`config.mk`:
```
export PLATFORM = asap7
export DESIGN_NAME = i2c_txn_arbiter
export DESIGN_NICKNAME = d
export VERILOG_FILES = /design/src/rtl/i2c_pkg.sv /design/src/rtl/i2c_rr_arb_2.sv /design/src/rtl/i2c_txn_arbiter.sv
export SDC_FILE = /design/constraint.sdc
export NUM_CORES = 1
export LEC_CHECK = 0
export BUFFER_PORTS_ARGS = -buffer_cell BUFx2_ASAP7_75t_R
export CORE_MARGIN = 0.5
export CORE_UTILIZATION = 40
export CORNER = TC
export CTS_BUF_LIST = BUFx8_ASAP7_75t_R
export CTS_CLUSTER_DIAMETER = 40
export CTS_CLUSTER_SIZE = 24
export DETAILED_ROUTE_END_ITERATION = 8
export GPL_TIMING_DRIVEN = 0
export SETUP_SLACK_MARGIN = 10.0
export SYNTH_ARGS = -nofsm -noshare
export SYNTH_HDL_FRONTEND = slang
export SYNTH_HIERARCHICAL = 1
export SYNTH_MINIMUM_KEEP_SIZE = 0
export SYNTH_SLANG_ARGS = --single-unit
```
`constraint.sdc`:
```
# times in ps, capacitances in fF
create_clock -name CLK -period 300 [get_ports CLK]
set_input_delay 90 -clock CLK [delete_from_list [all_inputs] [get_ports CLK]]
set_output_delay 90 -clock CLK [all_outputs]
set_load 2 [all_outputs]
```
`src/rtl/i2c_pkg.sv`:
```
// Shared encodings for the two-requester I2C transaction arbiter: engine
// command codes, sequencer states and the default command timeout.
package i2c_pkg;

    localparam int NREQ = 2;
    localparam int unsigned TIMEOUT_CYCLES_DEF = 1024;

    typedef enum logic [2:0] {
        CMD_NONE  = 3'd0,
        CMD_START = 3'd1,
        CMD_WRITE = 3'd2,
        CMD_READ  = 3'd3,
        CMD_STOP  = 3'd4
    } eng_cmd_t;

    // Each bus phase has an issue state (strobe goes out next cycle) and a wait state.
    typedef enum logic [3:0] {
        ST_IDLE,
        ST_GRANT,
        ST_START,
        ST_START_W,
        ST_ADDR,
        ST_ADDR_W,
        ST_DATA,
        ST_DATA_W,
        ST_STOP,
        ST_STOP_W,
        ST_RESP
    } state_t;

    function automatic logic is_wait_state(state_t s);
        return (s == ST_START_W) || (s == ST_ADDR_W) || (s == ST_DATA_W) || (s == ST_STOP_W);
    endfunction

    function automatic eng_cmd_t phase_cmd(state_t s, logic rw);
        eng_cmd_t cmd;
        cmd = CMD_NONE;
        case (s)
            ST_START, ST_START_W: cmd = CMD_START;
            ST_ADDR,  ST_ADDR_W:  cmd = CMD_WRITE;
            ST_DATA,  ST_DATA_W:  cmd = rw ? CMD_READ : CMD_WRITE;
            ST_STOP,  ST_STOP_W:  cmd = CMD_STOP;
            default:              cmd = CMD_NONE;
        endcase
        return cmd;
    endfunction

endpackage

```
`src/rtl/i2c_rr_arb_2.sv`:
```
// Two-way round-robin picker; the pointer moves past the winner on each grant
// so the other requester has priority next time.
module i2c_rr_arb_2
    import i2c_pkg::*;
(
    input  logic            clk,
    input  logic            srst,
    input  logic [NREQ-1:0] req,
    input  logic            take,
    output logic            winner,
    output logic [NREQ-1:0] grant
);

    logic rr_ptr_reg;

    assign winner = req[rr_ptr_reg] ? rr_ptr_reg : ~rr_ptr_reg;

    for (genvar gi = 0; gi < NREQ; gi++) begin : g_grant
        assign grant[gi] = take && (winner == 1'(gi));
    end

    always_ff @(posedge clk) begin
        if (srst) begin
            rr_ptr_reg <= 1'b0;
        end else if (take) begin
            rr_ptr_reg <= ~winner;
        end
    end

endmodule

```
`src/rtl/i2c_txn_arbiter.sv`:
```
// Shares one I2C byte engine between two requesters and sequences a single-byte
// START / addr+RW / data / STOP transaction. Define I2C_TIMEOUT_EN for a per-command timeout.
module i2c_txn_arbiter
    import i2c_pkg::*;
#(
    parameter int unsigned TIMEOUT_CYCLES = TIMEOUT_CYCLES_DEF
)
(
    input  logic        CLK,
    input  logic        RST,
    input  logic [1:0]  req_valid,
    input  logic [1:0]  req_rw,
    input  logic [13:0] req_addr,
    input  logic [15:0] req_wdata,
    output logic [1:0]  req_ready,
    output logic [1:0]  rsp_valid,
    output logic [7:0]  rsp_rdata,
    output logic        rsp_nack,
    output logic [2:0]  eng_cmd,
    output logic        eng_cmd_valid,
    output logic [7:0]  eng_txdata,
    input  logic        eng_done,
    input  logic        eng_nack,
    input  logic [7:0]  eng_rxdata
);

    state_t state_reg, state_next;

    logic            winner;
    logic [NREQ-1:0] grant;
    logic            take;

    logic [6:0] addr_arr  [NREQ];
    logic [7:0] wdata_arr [NREQ];

    logic       owner_reg, rw_reg, nack_reg;
    logic [6:0] addr_reg;
    logic [7:0] wdata_reg, rdata_reg;

    eng_cmd_t        eng_cmd_reg, eng_cmd_next;
    logic            eng_cmd_valid_reg, eng_cmd_valid_next;
    logic [7:0]      eng_txdata_reg, eng_txdata_next;
    logic [NREQ-1:0] rsp_valid_reg, rsp_valid_next;
    logic [7:0]      rsp_rdata_reg, rsp_rdata_next;
    logic            rsp_nack_reg, rsp_nack_next;

    logic wait_st, timeout, wait_end;

    for (genvar gi = 0; gi < NREQ; gi++) begin : g_split
        assign addr_arr[gi]  = req_addr[gi*7 +: 7];
        assign wdata_arr[gi] = req_wdata[gi*8 +: 8];
    end

    assign take = (state_reg == ST_GRANT);

    i2c_rr_arb_2 u_arb (
        .clk    (CLK),
        .srst   (RST),
        .req    (req_valid),
        .take   (take),
        .winner (winner),
        .grant  (grant)
    );

    assign wait_st  = is_wait_state(state_reg);
    assign wait_end = wait_st && (eng_done || timeout);

`ifdef I2C_TIMEOUT_EN
    localparam int unsigned TMO_W = (TIMEOUT_CYCLES > 2) ? $clog2(TIMEOUT_CYCLES) : 1;
    logic [TMO_W-1:0] tmo_cnt_reg;

    // Restarts in every wait state; fires after TIMEOUT_CYCLES cycles without eng_done.
    always_ff @(posedge CLK) begin
        if (RST || !wait_st || eng_done) begin
            tmo_cnt_reg <= '0;
        end else begin
            tmo_cnt_reg <= tmo_cnt_reg + 1'b1;
        end
    end

    assign timeout = wait_st && !eng_done && (tmo_cnt_reg == TMO_W'(TIMEOUT_CYCLES - 1));
`else
    assign timeout = 1'b0;
`endif

    always_ff @(posedge CLK) begin
        if (RST) begin
            state_reg <= ST_IDLE;
        end else begin
            state_reg <= state_next;
        end
    end

    always_comb begin
        state_next = state_reg;
        case (state_reg)
            ST_IDLE:    if (|req_valid) state_next = ST_GRANT;
            ST_GRANT:   state_next = ST_START;
            ST_START:   state_next = ST_START_W;
            ST_START_W: begin
                if (eng_done)     state_next = ST_ADDR;
                else if (timeout) state_next = ST_STOP;
            end
            ST_ADDR:    state_next = ST_ADDR_W;
            ST_ADDR_W: begin
                if (eng_done)     state_next = eng_nack ? ST_STOP : ST_DATA;
                else if (timeout) state_next = ST_STOP;
            end
            ST_DATA:    state_next = ST_DATA_W;
            ST_DATA_W:  if (wait_end) state_next = ST_STOP;
            ST_STOP:    state_next = ST_STOP_W;
            ST_STOP_W:  if (wait_end) state_next = ST_RESP;
            ST_RESP:    state_next = ST_IDLE;
            default:    state_next = ST_IDLE;
        endcase
    end

    // Outputs are registered, so each strobe appears the cycle after its issue state.
    always_comb begin
        eng_cmd_next       = CMD_NONE;
        eng_txdata_next    = 8'h00;
        eng_cmd_valid_next = (state_reg == ST_START) || (state_reg == ST_ADDR) ||
                             (state_reg == ST_DATA)  || (state_reg == ST_STOP);
        if (!wait_end) begin
            eng_cmd_next = phase_cmd(state_reg, rw_reg);
        end
        if (eng_cmd_next == CMD_WRITE) begin
            eng_txdata_next = ((state_reg == ST_ADDR) || (state_reg == ST_ADDR_W)) ?
                              {addr_reg, rw_reg} : wdata_reg;
        end
        rsp_rdata_next = (state_reg == ST_RESP) ? rdata_reg : 8'h00;
        rsp_nack_next  = (state_reg == ST_RESP) && nack_reg;
    end

    for (genvar gi = 0; gi < NREQ; gi++) begin : g_rsp
        assign rsp_valid_next[gi] = (state_reg == ST_RESP) && (owner_reg == 1'(gi));
    end

    always_ff @(posedge CLK) begin
        if (RST) begin
            eng_cmd_reg       <= CMD_NONE;
            eng_cmd_valid_reg <= 1'b0;
            eng_txdata_reg    <= 8'h00;
            rsp_valid_reg     <= '0;
            rsp_rdata_reg     <= 8'h00;
            rsp_nack_reg      <= 1'b0;
            owner_reg         <= 1'b0;
            rw_reg            <= 1'b0;
            addr_reg          <= 7'h00;
            wdata_reg         <= 8'h00;
            rdata_reg         <= 8'h00;
            nack_reg          <= 1'b0;
        end else begin
            eng_cmd_reg       <= eng_cmd_next;
            eng_cmd_valid_reg <= eng_cmd_valid_next;
            eng_txdata_reg    <= eng_txdata_next;
            rsp_valid_reg     <= rsp_valid_next;
            rsp_rdata_reg     <= rsp_rdata_next;
            rsp_nack_reg      <= rsp_nack_next;
            case (state_reg)
                ST_GRANT: begin
                    owner_reg <= winner;
                    rw_reg    <= req_rw[winner];
                    addr_reg  <= addr_arr[winner];
                    wdata_reg <= wdata_arr[winner];
                    rdata_reg <= 8'h00;
                    nack_reg  <= 1'b0;
                end
                ST_ADDR_W: begin
                    if (eng_done)     nack_reg <= eng_nack;
                    else if (timeout) nack_reg <= 1'b1;
                end
                ST_DATA_W: begin
                    if (eng_done) begin
                        if (rw_reg) begin
                            rdata_reg <= eng_rxdata;
                            nack_reg  <= 1'b0;
                        end else begin
                            nack_reg  <= eng_nack;
                        end
                    end else if (timeout) begin
                        nack_reg <= 1'b1;
                    end
                end
                ST_START_W, ST_STOP_W: begin
                    if (timeout) nack_reg <= 1'b1;
                end
                default: ;
            endcase
        end
    end

    assign req_ready     = grant;
    assign rsp_valid     = rsp_valid_reg;
    assign rsp_rdata     = rsp_rdata_reg;
    assign rsp_nack      = rsp_nack_reg;
    assign eng_cmd       = eng_cmd_reg;
    assign eng_cmd_valid = eng_cmd_valid_reg;
    assign eng_txdata    = eng_txdata_reg;

endmodule

```
# Word-level counts from Yosys, hierarchy flattened
# Cells that the tools add are included.
word_totals:
  in_bits: 46
  out_inout_bits: 25
  register_bits: 54
  elab_cells: 96
op_classes:
  eq_ne: 18
  reduce_logical: 26
  mux: 29
  n_bitwise: 6
  order_cmp: 3
ops:
  columns: ["op", "count"]
  rows:
  - ["2-to-1 mux 8 bit", 6]
  - ["one-hot mux 4 bit (10 select lines)", 1]
  - ["2-to-1 mux 4 bit", 6]
  - ["2-to-1 mux 7 bit", 3]
  - ["== test 4 x 3 -> 1 bit (second input constant)", 4]
  - ["one-hot mux 8 bit (2 select lines)", 1]
  - ["inequality test 2 bit (second input constant)", 7]
  - ["OR reduction 2 bit", 7]
  - ["== test 4 bit (second input constant)", 3]
  - ["one-hot mux 3 bit (4 select lines)", 1]
  - ["2-to-1 mux 1 bit", 9]
  - ["== test 4 x 2 -> 1 bit (second input constant)", 2]
  - ["logical OR 1 bit", 7]
  - ["logical AND 1 bit", 6]
  - ["AND reduction 3 bit", 2]
  - ["NOT 1 bit", 5]
  - ["AND reduction 5 bit", 1]
  - ["== test 4 x 1 -> 1 bit (second input constant)", 1]
  - ["zero test 4 bit", 1]
  - ["less-than comparator 1 x 2 -> 1 bit (second input constant)", 2]
  - ["== test 3 x 2 -> 1 bit (second input constant)", 1]
  - ["2-to-1 mux 3 bit", 1]
  - ["one-hot mux 1 bit (3 select lines)", 1]
  - ["nonzero test 3 bit", 1]
  - ["3 further kinds", 3]

# Logic depth before layout (Yosys ltp)
# Gate-level depths: netlist of run 1.
logic_depth:
  word_depth: 9
  depth_mapped: 8

# Modules after synthesis
# The synthesis of run 1 kept the hierarchy.
modules_own_cells:
  columns: ["module", "cells_each", "n_inst", "area_per_inst_um2"]
  rows:
  - ["i2c_txn_arbiter", 280, 1, 36.435]
  - ["i2c_rr_arb_2", 11, 1, 1.254]

# Worst setup path before layout of run 1
# No wires, ideal clock.
synth_path:
  path_type: "reg2out"
  start: "register state_reg[1]"
  end: "output req_ready[1]"
  n_path_buf: 3
  path_slack_ps: 5.8
  stages_incl_launch_ff: 8
  arrival_ps: 204.2
  cell_sequence: "DFFHQNx1 -> BUFx6f -> NAND2x2 -> OR3x1 -> BUFx6f -> INVx8 -> BUFx12f -> AND3x2"
synth_via:
  elab_chain_cells: 2
synth_rtl:
  columns: ["item", "line_no", "source"]
  rows:
  - ["start: declaration", "i2c_txn_arbiter.sv:27", "state_t state_reg, state_next;"]
  - ["start signal: assignment", "i2c_txn_arbiter.sv:90", "state_reg <= state_next;"]
  - ["== test 4 x 1 -> 1 bit", "i2c_txn_arbiter.sv:54", "assign take = (state_reg == ST_GRANT);"]
  - ["via take", "i2c_txn_arbiter.sv:31", "logic take;"]
  - ["logical AND 1 bit", "i2c_rr_arb_2.sv:19", "assign grant[gi] = take && (winner == 1'(gi));"]
  - ["end: declaration", "i2c_txn_arbiter.sv:15", "output logic [1:0] req_ready,"]
# The timed path passes the listed nets, and every way through them passes these cells.

# Final worst setup path of run 1
layout_path:
  start: "register state_reg[1]"
  end: "output req_ready[1]"
layout_via:
  elab_chain_cells: 2
layout_rtl:
  columns: ["item", "line_no"]
  rows:
  - ["== test 4 x 1 -> 1 bit", "i2c_txn_arbiter.sv:54"]
  - ["logical AND 1 bit", "i2c_rr_arb_2.sv:19"]
# No other way between the ends.

==> impl_metrics.tcl, run 1 <==
set metrics [dict create \
    hpwl_um 501 \
    place.gp.congestion 0.513 \
    hold_depth 1 \
    max-cap-violations 0 \
    ant_nets 0 \
    irDropWorstVdd_mv 4.65 \
    period_share_pct 109 \
    final_max_slew_viol_count 0 \
    nFillCells 532 \
    status "finished, violations left" \
    cp.required_ps 210 \
    fin_nets 423 \
    area_delta_synth_final_pct 24.9 \
    cp-end-kind "output pin" \
    pin_count 71 \
    rows 35 \
    synth.distinct_cells 28 \
    ys.flop_type "DFFHQNx1" \
    finalSetupViolations 2 \
    fin_total_pwr_mw 0.764 \
    r2r_cells 7 \
    async_flop_share_pct 0 \
    cpPeakStageDelay_ps 55 \
    grt_overflow_total 0 \
    die-area_um2 115 \
    route.m4.wl_um 41 \
    synth_top_area_cell "DFFHQNx1" \
    skew_ps 3.25 \
    cts_tree "done" \
    critPathTopFamily "buffers and inverters" \
    fmax_ghz 3.05 \
    drtPass1Iterations 2 \
    synth_top_area_share_pct 41.8 \
    rr_endpoint "addr_reg[2]$_SDFFE_PP0P_" \
    netlist_instances 291 \
    yosys-top-cells-count "INVx1, DFFHQNx1, AOI211x1" \
    die_x_um 10.7 \
    drt_iter0_markers 56 \
    crit_buf_inv 4 \
    p_per_area_nw_per_um2 16200 \
    seq_area_frac_synth_pct 41.8 \
    cts_root_buf "BUFx8" \
    grtUsageTotal_pct 7.35 \
    slowest_stage "DFFHQNx1" \
    relSlewSlack_pct 77.1 \
    worstPathMaxFanout 5 \
    crit_top_cell "BUFx6f" \
    path_clk_slew_ps 19 \
    grt_max_degree 17 \
    ys_warn_count 33 \
    synth_seq_cells 54 \
    arrival_ps 238 \
    drive_gt1_share_pct 42.9 \
    dr_wl_m3_um 307 \
    cp-start-kind "flip-flop" \
    placed_area_um2 45.0 \
    min_from "rdata_reg[0]$_SDFFE_PP0P_" \
    clkSinkCount 54 \
    dr_total_vias 2672 \
    grt_pass1_wl_um 1070 \
    start_util_pct 41.3 \
    holdPathEnd "rsp_rdata[0]$_SDFF_PP0_" \
    viasPerCell 5.96 \
    reg2reg_from "u_arb/rr_ptr_reg$_SDFFE_PP0P_" \
    drc 0 \
    failed_checks "negative setup slack" \
    wl_per_cell_um 1.46 \
    die_h_um 10.7 \
    hold_path.class "reg -> reg" \
    synth.avg_cell_area_um2 0.130 \
    grt_pass1_vias 2548 \
    path_class "reg -> out" \
    antenna_cells 0 \
    path_cells "BUFx6f > NAND2x2 > OR3x1 > BUFx6f > INVx8 > AND3x4 > BUFx6f" \
    fin_util_pct 51.5 \
    syn_area_um2 37.7 \
    hold_viol 0 \
    rsz0062_at_grt "yes" \
    core_um2 91.3 \
    tightest_slew_ps 73.3 \
    cts_buffers 5 \
    cts_max_level 2 \
    io_buffers 70 \
    finalInstanceArea_um2 47.1 \
    synth_nets 337 \
    drt-total-wl_um 656 \
    clock_latency_ps 50 \
    drt-m2-wl_um 282 \
    cts_buffer_depth 2 \
    leakage_nw 41.2 \
    rrSetupSlack_ps 26 \
    setup_ws_ps -27.5 \
    cts_hold_buf 0 \
    synth_most_common_cell "INVx1" \
    finalCriticalPeriod_ps 328 \
    synthTopCellsByArea "DFFHQNx1, AOI211x1, INVx1" \
]
what timing repair did:
item,in CTS,in global routing
resized for setup,6,3
endpoints found under the setup margin,2,12
setup buffers,7,3
pin swaps,1,1
gates cloned,0,0
cell families (layout without fill, tap and decap cells):
kind of cell | after synthesis | count (layout) | synth area share [%]
and+or+nand+nor | 87 | 87 | 21.0
buffers and inverters | 79 | 166 | 11.8
AOI/OAI and AO/OA | 70 | 70 | 24.9
DFF | 54 | 54 | 41.8
xor gates and xnor gates | 1 | 1 | 0.426
layout make-up:
class	count	area, µm²	share of cell area [%]
flip-flops and latches	54	15.7	33.5
repair buffers	80	6.07	12.9
inverters	62	2.89	6.13
plain buffers	16	1.41	3.00
well taps	70	2.04	4.34
multi-input cells	158	17.6	37.4
clock inverters	1	0.102	0.217
clock buffers	7	1.22	2.60
power breakdown:
part	internal, mW	switching (mW)	total (mW)
logic	0.146	0.159	0.304
clock network	0.0814	0.0692	0.151
registers	0.283	0.0256	0.309
total	0.510	0.254	0.764
through the flow:
stage | setup WS (ps) | TNS, ps | hold slack (ps) | std cells
2_1_floorplan | 10.8 | 0 | 51.7 | 291
3_3_place_gp | -21.1 | -189 | 53.2 | 431
3_5_place_dp | -20.6 | -204 | 53.7 | 431
4_1_cts | -44.3 | -85.7 | 52.7 | 446
5_1_grt | -34.1 | -66.1 | 54.5 | 448
6_report | -27.5 | -52.4 | 51.9 | 448
how the worst max path moves through the flow:
| stage | from | to | cells after the start |
|---|---|---|---|
| floorplan | state_reg[1]$_SDFFE_PP0P_ | req_ready[0] | 8 |
| global placement | state_reg[1]$_SDFFE_PP0P_ | req_ready[1] | 8 |
| detailed placement | state_reg[1]$_SDFFE_PP0P_ | req_ready[1] | 8 |
| CTS | state_reg[1]$_SDFFE_PP0P_ | req_ready[1] | 8 |
| global route | state_reg[1]$_SDFFE_PP0P_ | req_ready[1] | 7 |
| finish | state_reg[1]$_SDFFE_PP0P_ | req_ready[1] | 7 |
per-layer routing:
metal	track usage, %	vias up	share of wire, %
M2	17.5	1378	43
M3	14.5	133	47
M5	1.95	0	3.8
M7	0	-	0
M6	0	0	0
M1	-	1114	-
M4	1.81	47	6.3
cells in the final DEF, fill, tap and decap left out:
cell	count
BUFx3	13
NOR2x1	14
INVx5	2
XNOR2x2	1
INVx2	1
OR4x1	3
NAND2x2	2
OA21x2	7
OR3x1	15
OR2x6	1
INVx8	1
AOI211x1	24
AO22x1	1
OAI21x1	3
BUFx2	79
OR2x2	11
NAND2x1	22
AND2x2	11
DFFHQNx1	54
BUFx6f	4
AND3x4	1
INVx1	59
BUFx8	7
AOI21x1	11
AO21x1	3
OR5x1	2
AND3x1	5
OA211x2	21
worst register-to-register path, stage delays in order, from the launching register on:
cell and delay (ps):
DFFHQNx1 69, NAND2x1 33, AND2x2 26, BUFx2 27
BUFx3 37, NAND2x1 16, OA211x2 38, AOI211x1 15
No activity file was read; power rests on OpenSTA's default activity.
==> inputs of run 2 (changes only) <==
--- a/config.mk
+++ b/config.mk
@@ -5,6 +5,7 @@
 export SDC_FILE = /design/constraint.sdc
 export NUM_CORES = 1
 export LEC_CHECK = 0
+export ABC_AREA = 1
 export BUFFER_PORTS_ARGS = -buffer_cell BUFx2_ASAP7_75t_R
 export CORE_MARGIN = 0.5
 export CORE_UTILIZATION = 40
==> run 2 against run 1 <==
Effect of this change:
- the run now ends clean
- largest power group is now combinational cells
- non-clock buffer count fell by 1
- synthesized cell count rose by 9.3%
- critical endpoint is now req_ready[0]
- design area rose by 3.3%
- clock-buffer cell count fell by 2
- core utilization fell by 0.65 points
- clock power fell by 7%
- largest cell class unchanged
==> impl_metrics.tcl, run 2 <==
set metrics [dict create \
    status "finished, final reports clean" \
    synthTopCellsByArea "DFFHQNx1, NAND2x1, NOR2x1" \
    async_flop_share_pct 0 \
    die_h_um 10.9 \
    final_common_cell "BUFx2" \
    hpwl_um 516 \
    relSlewSlack_pct 77.9 \
    clkSinkCount 54 \
    skew_ps 3.52 \
    cts_tree "done" \
    cts_max_level 2 \
    stdcell_count 477 \
    grtUsagem4_pct 2.34 \
    cts_hold_buf 0 \
    netlist_instances 318 \
    finalSetupViolations 0 \
    grt_busiest_layer "M2" \
    place.gp.congestion 0.505 \
    antenna_cells 0 \
    wl_per_cell_um 1.41 \
    critPathTopFamily "flip-flops" \
    drc 0 \
    ant_nets 0 \
    syn_area_um2 39.3 \
    grt_pass1_wl_um 1090 \
    max-cap-violations 0 \
    synth_seq_cells 54 \
    core_um2 95.5 \
    cts_buffer_depth 2 \
    drt_iter0_markers 29 \
    cp-start-kind "flip-flop" \
    arrival_ps 203 \
    grt_overflow_total 0 \
    p_per_area_nw_per_um2 18800 \
    rsz0062_at_grt "yes" \
    slowest_stage "DFFHQNx1" \
    fin_setup_tns_ps 0 \
    fin_nets 450 \
    leakage_nw 42.9 \
    viasPerCell 5.53 \
    rows 36 \
    cts_buffers 5 \
    ys_warn_count 33 \
    drive_gt1_share_pct 40.2 \
    cp.required_ps 210 \
    drtPass1Iterations 4 \
    m3_usage_pct 13.1 \
    yosys-top-cells-count "DFFHQNx1, INVx1, NAND2x1" \
    synth_top_area_cell "DFFHQNx1" \
    clock_latency_ps 51 \
    tightest_slew_ps 70.7 \
    seq_area_frac_synth_pct 40.1 \
    period_share_pct 97.7 \
    final_cell_mix "BUFx2, DFFHQNx1, INVx1" \
    synth_top_area_share_pct 40.1 \
    die_x_um 10.9 \
    synth.distinct_cells 27 \
    synth.avg_cell_area_um2 0.124 \
    hold_path.class "reg -> reg" \
    grtUsageTotal_pct 7.01 \
    irDropWorstVdd_mv 4.46 \
    dr_total_vias 2639 \
    crit_top_cell "BUFx6f" \
    area_delta_synth_final_pct 23.7 \
    cpPeakStageDelay_ps 54 \
    synth_most_common_cell "DFFHQNx1" \
    io_buffers 70 \
    grt_max_degree 19 \
    start_util_pct 41.1 \
    fin_total_pwr_mw 0.914 \
    dp.cells 460 \
    hold_viol 0 \
    drt-total-wl_um 672 \
    synth_nets 364 \
    ys.flop_type "DFFHQNx1" \
    path_cells "BUFx6f > NAND2x2 > NOR2x2 > OA21x2 > BUFx6f" \
    finalCriticalPeriod_ps 293 \
    die-area_um2 119 \
    grt_pass1_vias 2507 \
    cts_root_buf "BUFx8" \
    path_class "reg -> out" \
    rrSetupSlack_ps 24 \
    final_max_slew_viol_count 0 \
    path_clk_slew_ps 21 \
    grt_use_m2_pct 16.4 \
    worstPathMaxFanout 6 \
    fmax_ghz 3.41 \
    cp-end-kind "output pin" \
    pin_count 71 \
    crit_buf_inv 2 \
]
[run 2: cell types whose count changed in the layout (fill, tap and decap cells not counted), moves of 10 or more]
| cell | delta |
|---|---|
| OR3x1 | -15 |
| NAND2x1 | +17 |
| AO21x1 | +17 |
| NOR2x1 | +24 |
| AOI211x1 | -20 |
| OR2x2 | -10 |
[run 2: worst register-to-register path, stage delays in order, from the launching register on]
cell,delay [ps]
DFFHQNx1,54
BUFx6f,22
BUFx3,26
INVx1,27
NOR2x1,42
BUFx2,47
NAND2x1,18
OA21x2,24
NOR2x1,9
[run 2: cells by family (layout without fill, tap and decap cells)]
logic type / Yosys count / after routing / synth area share [%]
AO/OA/AOI/OAI: 72 / 72 / 20.1
flip-flops: 54 / 54 / 40.1
XOR/XNOR: 2 / 2 / 0.817
buffers and inverters: 71 / 158 / 10.2
AND/OR/NAND/NOR: 119 / 119 / 28.8
[run 2: path summary, 6_finish.rpt]
| path | cells after the start | start | endpoint |
|---|---|---|---|
| setup / recovery | 5 | state_reg[3]$_SDFFE_PP0P_ | req_ready[0] |
| hold / removal | 1 | rdata_reg[5]$_SDFFE_PP0P_ | rsp_rdata[5]$_SDFF_PP0_ |
| setup reg to reg | 8 | state_reg[1]$_SDFFE_PP0P_ | eng_txdata[6]$_SDFF_PP0_ |
| hold reg to reg | 1 | rdata_reg[5]$_SDFFE_PP0P_ | rsp_rdata[5]$_SDFF_PP0_ |
[run 2: cell type report]
cell class,count,area [µm²]
fillers,536,46.9
multi-input cells,193,19.5
flip-flops and latches,54,15.7
repair buffers,79,5.98
inverters,55,2.49
well taps,72,2.10
plain buffers,16,1.56
clock buffers,5,0.875
clock inverters,3,0.306
[run 2: where the power goes]
group / switching (mW) / internal (mW)
clock network: 0.0773 / 0.0634
registers: 0.0353 / 0.310
logic: 0.229 / 0.198
total: 0.342 / 0.572
[run 2: through the flow]
| step | hold WS (ps) | setup slack [ps] | utilization [%] | area, µm² |
|---|---|---|---|---|
| 2_1_floorplan | 52.1 | 45.6 | - | 39.3 |
| 3_3_place_gp | 54.0 | 7.00 | 48.7 | 46.5 |
| 3_5_place_dp | 53.7 | 5.57 | 48.7 | 46.5 |
| 4_1_cts | 54.1 | 6.84 | 50.5 | 48.3 |
| 5_1_grt | 55.8 | 0.210 | 50.9 | 48.6 |
| 6_report | 53.9 | 6.92 | 50.9 | 48.6 |
[run 2: metal layers]
metal | vias up | routed length (µm)
M6 | 0 | 0
M7 | - | 0
M5 | 0 | 24
M2 | 1329 | 303
M3 | 108 | 302
M1 | 1164 | -
M4 | 38 | 41
[run 2: timing repair]
action,4_1_cts,5_1_grt
setup endpoints to repair,2,4
setup buffers,6,3
pin swaps,3,3
gates resized for setup,5,1
